===== src/rtl/seg7_scan_capture.sv =====
// Capture monitor for a 4-digit multiplexed active-low 7-segment interface.
// Rebuilds hex digits and DP flags with a dwell filter and reports completed frames.
module seg7_scan_capture #(
    parameter int STABLE_CYCLES = 1024,
    parameter int CNT_W         = 11
) (
    input  logic        clk,
    input  logic        reset,
    input  logic        AN0,
    input  logic        AN1,
    input  logic        AN2,
    input  logic        AN3,
    input  logic        CA,
    input  logic        CB,
    input  logic        CC,
    input  logic        CD,
    input  logic        CE,
    input  logic        CF,
    input  logic        CG,
    input  logic        DP,
    output logic [15:0] digits,
    output logic [3:0]  dp,
    output logic [3:0]  known,
    output logic [31:0] raw_seg,
    output logic        frame_valid,
    output logic        frame_changed,
    output logic        anode_conflict
);

    localparam logic [CNT_W-1:0] CNT_FULL = CNT_W'(STABLE_CYCLES);
    localparam logic [CNT_W-1:0] CNT_LAST = CNT_W'(STABLE_CYCLES - 1);

    typedef struct packed {
        logic       hit;
        logic [3:0] value;
    } decode_t;

    // {CG..CA} active-low pattern to hex value; unmatched patterns decode to 0, not known.
    function automatic decode_t hex_decode(input logic [6:0] pat);
        decode_t r;
        r = '0;
        r.hit = 1'b1;
        case (pat)
            7'h40:   r.value = 4'h0;
            7'h79:   r.value = 4'h1;
            7'h24:   r.value = 4'h2;
            7'h30:   r.value = 4'h3;
            7'h19:   r.value = 4'h4;
            7'h12:   r.value = 4'h5;
            7'h02:   r.value = 4'h6;
            7'h78:   r.value = 4'h7;
            7'h00:   r.value = 4'h8;
            7'h10:   r.value = 4'h9;
            7'h08:   r.value = 4'hA;
            7'h03:   r.value = 4'hB;
            7'h46:   r.value = 4'hC;
            7'h21:   r.value = 4'hD;
            7'h06:   r.value = 4'hE;
            7'h0E:   r.value = 4'hF;
            default: r = '0;
        endcase
        return r;
    endfunction

    logic [3:0]       an_q;
    logic [7:0]       seg_q;
    logic [1:0]       idx;
    logic             sample_valid;
    logic [9:0]       tag;
    logic [9:0]       prev_tag;
    logic [CNT_W-1:0] cnt;
    logic             same_tag;
    logic             capture;
    logic             new_diff;
    decode_t          dec;

    logic [3:0][7:0]  raw_q;
    logic [3:0][3:0]  digit_q;
    logic [3:0]       dp_q;
    logic [3:0]       known_q;
    logic [3:0]       seen;
    logic             chg;
    logic             fv_q;
    logic             fc_q;

    // NOTE: sequential state uses non-blocking assignments so every register sees pre-edge values.
    always_ff @(posedge clk) begin
        if (reset) begin
            an_q  <= 4'hF;
            seg_q <= 8'hFF;
        end else begin
            an_q  <= {AN3, AN2, AN1, AN0};
            seg_q <= {DP, CG, CF, CE, CD, CC, CB, CA};
        end
    end

    // NOTE: every signal written here gets a default first, so no latch is inferred.
    always_comb begin
        idx          = 2'd0;
        sample_valid = 1'b0;
        case (an_q)
            4'b1110: begin idx = 2'd0; sample_valid = 1'b1; end
            4'b1101: begin idx = 2'd1; sample_valid = 1'b1; end
            4'b1011: begin idx = 2'd2; sample_valid = 1'b1; end
            4'b0111: begin idx = 2'd3; sample_valid = 1'b1; end
            default: ;
        endcase
    end

    assign anode_conflict = (an_q != 4'hF) && !sample_valid;
    assign tag            = {idx, seg_q};
    assign same_tag       = (tag == prev_tag);
    assign capture        = sample_valid && same_tag && (cnt == CNT_LAST);
    assign new_diff       = (raw_q[idx] != seg_q);
    assign dec            = hex_decode(seg_q[6:0]);

    always_ff @(posedge clk) begin
        if (reset) begin
            cnt      <= '0;
            prev_tag <= '0;
        end else if (!sample_valid) begin
            cnt <= '0;
        end else if (same_tag) begin
            if (cnt != CNT_FULL)
                cnt <= cnt + CNT_W'(1);
        end else begin
            cnt      <= CNT_W'(1);
            prev_tag <= tag;
        end
    end

    // NOTE: the capture store is a handful of flops with defined reset values, so it is reset like any other state.
    always_ff @(posedge clk) begin
        if (reset) begin
            raw_q   <= '1;
            digit_q <= '0;
            dp_q    <= '0;
            known_q <= '0;
            seen    <= '0;
            chg     <= 1'b0;
            fv_q    <= 1'b0;
            fc_q    <= 1'b0;
        end else begin
            fv_q <= 1'b0;
            fc_q <= 1'b0;
            if (capture) begin
                raw_q[idx]   <= seg_q;
                dp_q[idx]    <= ~seg_q[7];
                digit_q[idx] <= dec.value;
                known_q[idx] <= dec.hit;
            end
            // A capture on the frame edge seeds the next frame's seen mask and change flag.
            if (seen == 4'hF) begin
                fv_q <= 1'b1;
                fc_q <= chg;
                seen <= capture ? (4'b0001 << idx) : 4'b0000;
                chg  <= capture && new_diff;
            end else if (capture) begin
                seen[idx] <= 1'b1;
                chg       <= chg | new_diff;
            end
        end
    end

    assign digits        = digit_q;
    assign dp            = dp_q;
    assign known         = known_q;
    assign raw_seg       = raw_q;
    assign frame_valid   = fv_q;
    assign frame_changed = fc_q;

endmodule


===== config.mk =====
export PLATFORM = asap7
export DESIGN_NAME = seg7_scan_capture
export DESIGN_NICKNAME = d
export VERILOG_FILES = /design/src/rtl/seg7_scan_capture.sv
export SDC_FILE = /design/constraint.sdc
export NUM_CORES = 1
export LEC_CHECK = 0
export BUFFER_PORTS_ARGS = -buffer_cell BUFx2_ASAP7_75t_R
export CAP_MARGIN = 20
export CORE_MARGIN = 1
export CORE_UTILIZATION = 59
export CORNER = TC
export CTS_CLUSTER_SIZE = 40
export DETAILED_ROUTE_END_ITERATION = 16
export GPL_TIMING_DRIVEN = 0
export PLACE_DENSITY = 0.91
export SYNTH_ARGS = -nofsm -noshare
export SYNTH_HDL_FRONTEND = slang
export SYNTH_SLANG_ARGS = --single-unit

===== constraint.sdc =====
# times in ps, capacitances in fF
create_clock -name clk -period 453 [get_ports clk]
set_input_delay 67.95 -clock clk [delete_from_list [all_inputs] [get_ports clk]]
set_output_delay 67.95 -clock clk [all_outputs]
set_load 2 [all_outputs]

==> key figures, run 1 <==
CTS
  – Clock sink count: 96
  – Later-pin clock latency in the skew report: 66 ps
  – CTS buffer count: 9
  – CTS Root Cell: BUFx4
  – Post_cts resized: 0
  – Htree depth: 3
  – Clock Path Buffers: 2
  – Post-CTS Repair Setup Buffers: 0
  – Clock slew at reported path FFs: 28 ps
  – CTS tree: built
  – Hold Buf Count CTS: 0

Yosys
  – Syn Area/Cell: 0.124 um^2
  – Mapped Area: 74.8 um^2
  – Warnings from Yosys: 1
  – XOR/XNOR Fraction of Synth Area: 0.0257
  – Top-area cell type share of the netlist area: 0.374
  – Adder-cell share of the synthesized area: 0
  – Cell count after synthesis: 603
  – Synthesized flop and latch total: 96
  – Area share of and/or/nand/nor cells after synthesis: 0.264
  – Cell accounting for the most synthesized area: DFFHQNx1
  – Main combinational cell family by area after synthesis: simple AND/OR/NAND/NOR gates
  – Yosys cell types: 30
  – Syn_nets: 617
  – Largest cells by area after synthesis: DFFHQNx1, NAND2x1, AO21x1
  – Compound-cell area share of the yosys netlist: 0.243
  – Sequential share of the synthesized area: 0.374

Drt
  – Routed WL: 1.52 mm
  – Average wire per standard cell: 1.97 um
  – Post-route ant nets: 0
  – Vias: 5552
  – DRC: 0
  – Vias per std cell: 7.20
  – Initial DRC Count: 114
  – Drt first pass iters: 4

Min path
  – Worst hold path class: in -> reg
  – Hold path start: AN0

Timing
  – FMAX: 2460 MHz
  – Hold Vio Cnt, Final: 0
  – TNS Setup: 0 ps
  – Pins over their slew limit: 0
  – RSZ-0062 raised after global routing: no
  – Final setup fails: 0
  – Final hold slack: 19.7 ps
  – Clock Skew: 4.42 ps
  – Fin worst setup slack: 47.0 ps
  – Fin crit share: 0.896
  – Slew at the pin closest to its max-slew limit: 82.5 ps
  – Final min period: 406 ps
  – Max-slew headroom: 0.742

Global route
  – Vias in the first global route: 5080
  – Overflow after GRT: 0
  – Pin count of the biggest net entering global routing: 16
  – Global-route wire length before repair: 2.41 mm
  – Total Routing Usage GR: 0.105

Layout
  – Area of the multi-input gates: 39.9 um^2
  – Fillcell total: 625
  – Area growth, synth to finish: 12.9%
  – Finished layout cell area: 84.4 um^2
  – Fin nets: 700
  – Fraction of layout cells with a size suffix above 1: 0.363
  – Reg area: 28.0 um^2
  – N_diodes: 0

Critical path
  – Crit path max-delay family: simple AND/OR/NAND/NOR gates
  – Critical path peak fanout: 10
  – Buf+Inv Stages, Crit Path: 1
  – CP startpoint: cnt[0]
  – Required @ worst endpoint: 507 ps
  – Slowest-stage cell, CP: DFFHQNx1
  – FF-to-FF Start: cnt[0]
  – Cell Chain, Critical Path: OR5x1 -> OR3x1 -> OR5x1 -> OR3x1 -> AO211x2 -> BUFx2 -> NAND2x1 -> OA211x2
  – Crit-path max cell delay: 74 ps
  – Arr. time, crit path: 460 ps
  – Crit end category: flop
  – CP startpoint kind: flop
  – CP Class: reg -> reg

Floorplanning
  – Core Area: 124 um^2
  – I/O pin total: 73
  – Row cnt: 41
  – Starting Density: 0.604
  – Die width: 13.3 um
  – Die Ht: 13.3 um
  – Die area: 176 um^2

Place
  – Placed Area: 82.4 um^2
  – Detailed Place HPWL: 1.17 mm
  – Pre-CTS WS: 48.8 ps
  – # port buffers: 72
  – Routability cong.: 0.574

Pwr
  – PD cells: 5680 mW/mm^2
  – Max VDD drop: 5460 uV
  – Static Leakage: 80.0 nW
  – Final Total Pwr: 0.480 mW

Outcome
  – Outcome: finished clean

Run
  – Max Cap Viol: 0
## routing by layer
metal,track usage,wire (um),up-vias
M7,0,0,-
M6,0,0,0
M5,0.0333,43,0
M4,0.0286,162,50
M3,0.222,768,372
M2,0.226,543,2945
M1,-,-,2185
## final cells by class
cell class	count	share of cell area
Buffer	47	0.0422
Clock buffer	12	0.0209
Clock inverter	2	0.00259
Inverter	76	0.0394
Multi-Input combinational cell	384	0.473
Sequential cell	96	0.332
Tap cell	82	0.0283
Timing Repair Buffer	72	0.0622
## Yosys cell counts, drive strengths merged
library cell	count
DFFHQN	96
NAND2	81
INV	76
AO21	54
BUF	47
AND3	34
OR2	30
OA21	26
AND2	23
OA211	22
AOI211	19
NOR2	15
AO22	13
AO221	10
OR3	10
XNOR2	9
AND4	6
AND5	6
AOI21	4
OR4	4
AO211	3
NOR3	3
OAI21	3
OR5	3
XOR2	3
AO32	2
NAND3	1
## state kept, by name (all words and copies together), names as in the netlist
name,cells
an_q,4
chg,1
cnt,11
digits,16
dp,4
frame_changed,1
frame_valid,1
known,4
prev_tag,10
raw_seg,32
seen,4
seg_q,8
## metrics by stage
| stage | util | std cells |
|---|---|---|
| floorplan | - | 603 |
| global placement | 0.666 | 757 |
| detailed placement | 0.666 | 757 |
| CTS | 0.682 | 771 |
| global route | 0.682 | 771 |
| finish | 0.682 | 771 |
## worst paths after layout
check	slack, ps	depth (start not counted)	end
setup / recovery	47	8	dp[1]
setup reg to reg	47	8	dp[1]
hold reg to reg	60	2	frame_changed
hold / removal	20	2	an_q[0]
## cells in the final DEF, fill, tap and decap left out, types with 10 or more instances in the layout
cell type	n
OR3x1	10
OA211x2	22
AND3x1	34
AND2x2	23
DFFHQNx1	96
AO221x1	10
NAND2x1	81
OA21x2	26
AO22x1	13
AOI211x1	19
INVx1	76
AO21x1	54
OR2x2	30
BUFx2	114
NOR2x1	15
## power breakdown
part	switching [mW]	internal, mW
logic	0.0318	0.0266
clock network	0.0844	0.0793
registers	0.00357	0.254
## kinds of logic (layout without fill, tap and decap cells)
group,count (synthesis),count (layout)
AND/OR/NAND/NOR,216,216
AO/OA/AOI/OAI,156,156
flip-flops,96,96
buffers and inverters,123,209
XOR/XNOR,12,12
No activity file was read; power rests on OpenSTA's default activity.
==> inputs of run 2 (changes only) <==
--- a/config.mk
+++ b/config.mk
@@ -7,11 +7,13 @@
 export LEC_CHECK = 0
 export BUFFER_PORTS_ARGS = -buffer_cell BUFx2_ASAP7_75t_R
 export CAP_MARGIN = 20
+export CORE_ASPECT_RATIO = 0.75
 export CORE_MARGIN = 1
 export CORE_UTILIZATION = 59
 export CORNER = TC
 export CTS_CLUSTER_SIZE = 40
 export DETAILED_ROUTE_END_ITERATION = 16
+export GPL_ROUTABILITY_DRIVEN = 0
 export GPL_TIMING_DRIVEN = 0
 export PLACE_DENSITY = 0.91
 export SYNTH_ARGS = -nofsm -noshare
==> run 2 against run 1 <==
Effect of this change:
- clock power shrank 9.8%
- cell count down 1.3%
- cell area shrank 0.69%
- clock skew increased by 0.70 ps
- largest cell class unchanged
- largest power group unchanged
==> key figures, run 2 (synthesized netlist as in run 1, its figures left out) <==
Global route
  – Pin count of the biggest net entering global routing: 18
  – Total Routing Usage GR: 0.108
  – Vias in the first global route: 5215
  – Global-route wire length before repair: 2.48 mm
  – Overflow after GRT: 0

Run
  – Max Cap Viol: 0

Place
  – # port buffers: 72
  – Detailed Place HPWL: 1.17 mm

Timing
  – Max-slew headroom: 0.748
  – Final hold slack: 17.8 ps
  – Fin crit share: 0.895
  – Pins over their slew limit: 0
  – Clock Skew: 5.13 ps
  – Final min period: 405 ps
  – Slew at the pin closest to its max-slew limit: 80.5 ps
  – FMAX: 2470 MHz
  – TNS Setup: 0 ps
  – Hold Vio Cnt, Final: 0
  – RSZ-0062 raised after global routing: no
  – Final setup fails: 0

Critical path
  – Crit end category: flop
  – CP Class: reg -> reg
  – Cell Chain, Critical Path: OR5x1 -> OR4x1 -> OR2x2 -> NOR3x1 -> AND5x2 -> BUFx3 -> AND2x2 -> OA21x2
  – Slowest-stage cell, CP: DFFHQNx1
  – Arr. time, crit path: 462 ps
  – Critical path peak fanout: 10
  – CP startpoint kind: flop
  – Required @ worst endpoint: 510 ps
  – Crit-path max cell delay: 75 ps

CTS
  – Clock Path Buffers: 2
  – CTS tree: built
  – Post_cts resized: 0
  – Htree depth: 3
  – CTS buffer count: 9
  – Hold Buf Count CTS: 0
  – CTS Root Cell: BUFx4
  – Clock sink count: 96
  – Clock slew at reported path FFs: 31 ps
  – Later-pin clock latency in the skew report: 68 ps
  – Post-CTS Repair Setup Buffers: 0

Pwr
  – PD cells: 5540 mW/mm^2
  – Final Total Pwr: 0.464 mW
  – Clock power share: 0.319
  – Combinational power share: 0.127
  – Sequential share of power: 0.554
  – Psw: 0.130 mW
  – Max VDD drop: 1780 uV
  – Static Leakage: 79.5 nW
  – Int Power: 0.334 mW
  – Sw frac: 0.280

Outcome
  – Outcome: finished clean

Drt
  – DRC: 0
  – Drt first pass iters: 4
  – Initial DRC Count: 182
  – Average wire per standard cell: 2.02 um
  – Post-route ant nets: 0
  – Routed WL: 1.54 mm
  – Vias per std cell: 7.27
  – Vias: 5533

Floorplanning
  – Die area: 176 um^2
  – Die Ht: 11.7 um
  – Starting Density: 0.610
  – Die width: 15.0 um
  – Row cnt: 35
  – Core Area: 122 um^2
  – I/O pin total: 73

Layout
  – Fraction of layout cells with a size suffix above 1: 0.365
  – Commonest non-fill, non-tap cells in the layout: BUFx2, DFFHQNx1, NAND2x1
  – N_diodes: 0
  – Fillcell total: 598
  – Area growth, synth to finish: 12.1%
  – Largest register FFs: 32
  – Fin nets: 700
  – Most common library cell in the layout ignoring fill and taps: BUFx2

Min path
  – Worst hold path class: in -> reg
-- run 2: cell types whose count changed in the layout (fill, tap and decap cells not counted), sizes merged --
cell / before / now
INV: 78 / 82
BUF: 131 / 129
-- run 2: final timing paths --
path	to	cells past startpoint	start	slack [ps]
max	digits[2]	8	cnt[0]	48
min	an_q[2]	2	AN2	18
max reg2reg	digits[2]	8	cnt[0]	48
min reg2reg	frame_changed	2	chg	55
-- run 2: through the flow --
stage                     setup slack (ps)  utilization  std cells  instance area (um^2)
after global routing                  35.7        0.684        761                  83.8
final                                 47.7        0.684        761                  83.8
after detailed placement              49.0        0.670        745                  82.0
after global placement                54.1        0.670        745                  82.0
after CTS                             48.6        0.684        761                  83.8
after floorplan                       71.3            -        603                  74.8
-- run 2: power by group through the flow --
stage	sequential (mW)	clock [mW]	combinational, mW
global placement	0.268	0	0.0568
floorplan	0.268	0	0.0495
global route	0.258	0.156	0.0611
detailed placement	0.268	0	0.0580
finish	0.257	0.148	0.0588
CTS	0.257	0.148	0.0583
-- run 2: layout make-up --
type / instances / area, um^2 / area share
clock buffers: 10 / 1.12 / 0.0134
plain buffers: 47 / 3.56 / 0.0425
inverters: 76 / 3.32 / 0.0397
multi-input cells: 384 / 39.9 / 0.476
well taps: 70 / 2.04 / 0.0244
flip-flops and latches: 96 / 28.0 / 0.334
repair buffers: 72 / 5.25 / 0.0626
clock inverters: 6 / 0.627 / 0.00748
-- run 2: layer usage --
layer,wire length [um],global-route usage,share of wire,vias up
M3,710,0.210,0.46,423
M5,48,0.0294,0.031,2
M4,214,0.0411,0.14,55
M6,0,0,0,0
M1,-,-,-,2187
M7,0,0,0,-
M2,567,0.249,0.37,2866
-- run 2: critical path: cells and delay by family (launching register included) --
kind | cells | cell delay (ps)
AO/OA/AOI/OAI | 1 | 21
buffers and inverters | 1 | 39
flip-flops | 1 | 75
AND/OR/NAND/NOR | 6 | 256
==> inputs of run 3 (changes only) <==
==> constraint.sdc (replaced) <==
# times in ps, capacitances in fF
create_clock -name clk -period 380 [get_ports clk]
set_input_delay 57 -clock clk [delete_from_list [all_inputs] [get_ports clk]]
set_output_delay 57 -clock clk [all_outputs]
set_load 2 [all_outputs]
==> run 3 against run 2 <==
Effect of this change:
- sequential power is 19% higher
- routed wire length is 4.2% higher
- utilization is 0.90 points higher
- sequential share of layout area is 0.44 points lower
- combinational power is 22% higher
- worst setup slack worse by 40 ps
- via count is 2.9% higher
- global-route usage is 0.28 points higher
- cell count is 1.1% higher
- clock power is 30% higher
- register-to-register slack worse by 40 ps
- first-iteration DRC count is 23% lower
==> key figures, run 3 (synthesized netlist as in run 1, its figures left out) <==
Place
  – Placed Cells incl. Taps: 745
  – # port buffers: 72
  – Detailed Place HPWL: 1.19 mm

Critical path
  – CP startpoint kind: flop
  – FF-to-FF Start: cnt[1]
  – Slowest-stage cell, CP: OR5x1
  – CP startpoint: cnt[1]
  – Critical path peak fanout: 10
  – Cell Chain, Critical Path: OR5x1 -> OR3x1 -> OR5x1 -> OR3x1 -> AO211x2 -> BUFx2 -> NAND2x1 -> OA211x2
  – Required @ worst endpoint: 437 ps
  – Crit-path max cell delay: 61 ps
  – Arr. time, crit path: 429 ps
  – Crit end category: flop
  – WP depth: 8
  – Crit path max-delay family: simple AND/OR/NAND/NOR gates
  – CP Class: reg -> reg
  – Buf+Inv Stages, Crit Path: 1
  – Cell count of the worst reg-to-reg path: 8

Timing
  – RSZ-0062 raised after global routing: no
  – Max-slew headroom: 0.750
  – TNS Setup: 0 ps
  – Final min period: 372 ps
  – Hold Vio Cnt, Final: 0
  – Final hold slack: 8.51 ps
  – Final setup fails: 0
  – Pins over their slew limit: 0
  – Clock Skew: 4.98 ps
  – FMAX: 2690 MHz
  – Fin crit share: 0.980
  – Slew at the pin closest to its max-slew limit: 80.1 ps

Min path
  – Hold path start: DP
  – Worst hold path class: in -> reg
  – Hold Path Cell Cnt: 2

Floorplanning
  – Die area: 176 um^2
  – Core Area: 122 um^2
  – I/O pin total: 73
  – Starting Density: 0.610
  – Row cnt: 35
  – Die Ht: 11.7 um
  – Die width: 15.0 um

Layout
  – Final cell count without fillers: 769
  – Fraction of layout cells with a size suffix above 1: 0.375
  – Most common library cell in the layout ignoring fill and taps: BUFx2
  – Final Core Density: 0.693
  – N_diodes: 0
  – Fin nets: 708
  – Area growth, synth to finish: 13.6%
  – Commonest non-fill, non-tap cells in the layout: BUFx2, DFFHQNx1, NAND2x1
  – Largest register FFs: 32

Drt
  – Vias per std cell: 7.40
  – Vias: 5694
  – Post-route ant nets: 0
  – Initial DRC Count: 141
  – Average wire per standard cell: 2.09 um
  – Drt first pass iters: 4
  – Routed WL: 1.61 mm
  – DRC: 0

Pwr
  – Sw frac: 0.262
  – Int Power: 0.422 mW
  – PD cells: 6730 mW/mm^2
  – Static Leakage: 81.7 nW
  – Final Total Pwr: 0.571 mW
  – Clock power share: 0.338
  – Sequential share of power: 0.537
  – Combinational power share: 0.126
  – Max VDD drop: 2500 uV
  – Psw: 0.150 mW

Global route
  – Vias in the first global route: 5187
  – Overflow after GRT: 0
  – Global-route wire length before repair: 2.52 mm
  – Pin count of the biggest net entering global routing: 17
  – Total Routing Usage GR: 0.111

Run
  – Max Cap Viol: 0

CTS
  – Clock Path Buffers: 2
  – Later-pin clock latency in the skew report: 68 ps
  – Clock slew at reported path FFs: 29 ps
  – CTS Root Cell: BUFx4
  – Clock sink count: 96
  – Htree depth: 3
  – CTS tree: built
  – CTS buffer count: 9

Outcome
  – Outcome: finished clean
run 3: metrics by stage:
step,cell area (um^2),setup WS [ps]
after floorplan,74.8,6.86
after global placement,82.0,-18.6
after detailed placement,82.0,-23.2
after CTS,84.5,3.39
after global routing,84.9,0.678
final,84.9,7.66
run 3: metal layers:
metal,vias to the layer above,GRT usage,share of wire,routed length [um]
M1,2202,-,-,-
M2,2967,0.256,0.36,581
M3,475,0.221,0.47,756
M4,50,0.0358,0.14,223
M5,0,0.0284,0.028,45
M6,0,0,0,0
M7,-,0,0,0
run 3: power by group through the flow:
stage | clock network, mW | registers [mW] | logic (mW)
after floorplan | 0 | 0.319 | 0.0590
after global placement | 0 | 0.320 | 0.0678
after detailed placement | 0 | 0.320 | 0.0690
after CTS | 0.193 | 0.307 | 0.0701
after global routing | 0.202 | 0.307 | 0.0746
final | 0.193 | 0.307 | 0.0718
run 3: final timing paths:
path	endpoint	slack [ps]
setup / recovery	digits[7]	8
hold / removal	seg_q[7]	9
setup reg to reg	digits[7]	8
hold reg to reg	frame_changed	59
run 3: area by class of cell:
| class | instances | area, um^2 |
|---|---|---|
| fill | 656 | 37.6 |
| multi-input combinational | 384 | 40.0 |
| inverter | 76 | 3.32 |
| clock inverter | 5 | 0.423 |
| clock buffer | 11 | 1.56 |
| tap | 70 | 2.04 |
| sequential | 96 | 28.0 |
| timing repair buffer | 80 | 5.95 |
| buffer | 47 | 3.59 |
run 3: timing repair:
item                                    CTS  global route
gates resized for setup                   1             2
setup buffers                             5             3
endpoints found under the setup margin   49            26
hold buffers                              0             0
pin swaps                                 3             1
hold endpoints to repair                  0             0
run 3: worst register-to-register path: cells and delay by family (launching register included):
kind | cells | stage delay (ps)
buf+inv | 1 | 40
simple gates | 5 | 208
flops | 1 | 58
compound gates | 2 | 56
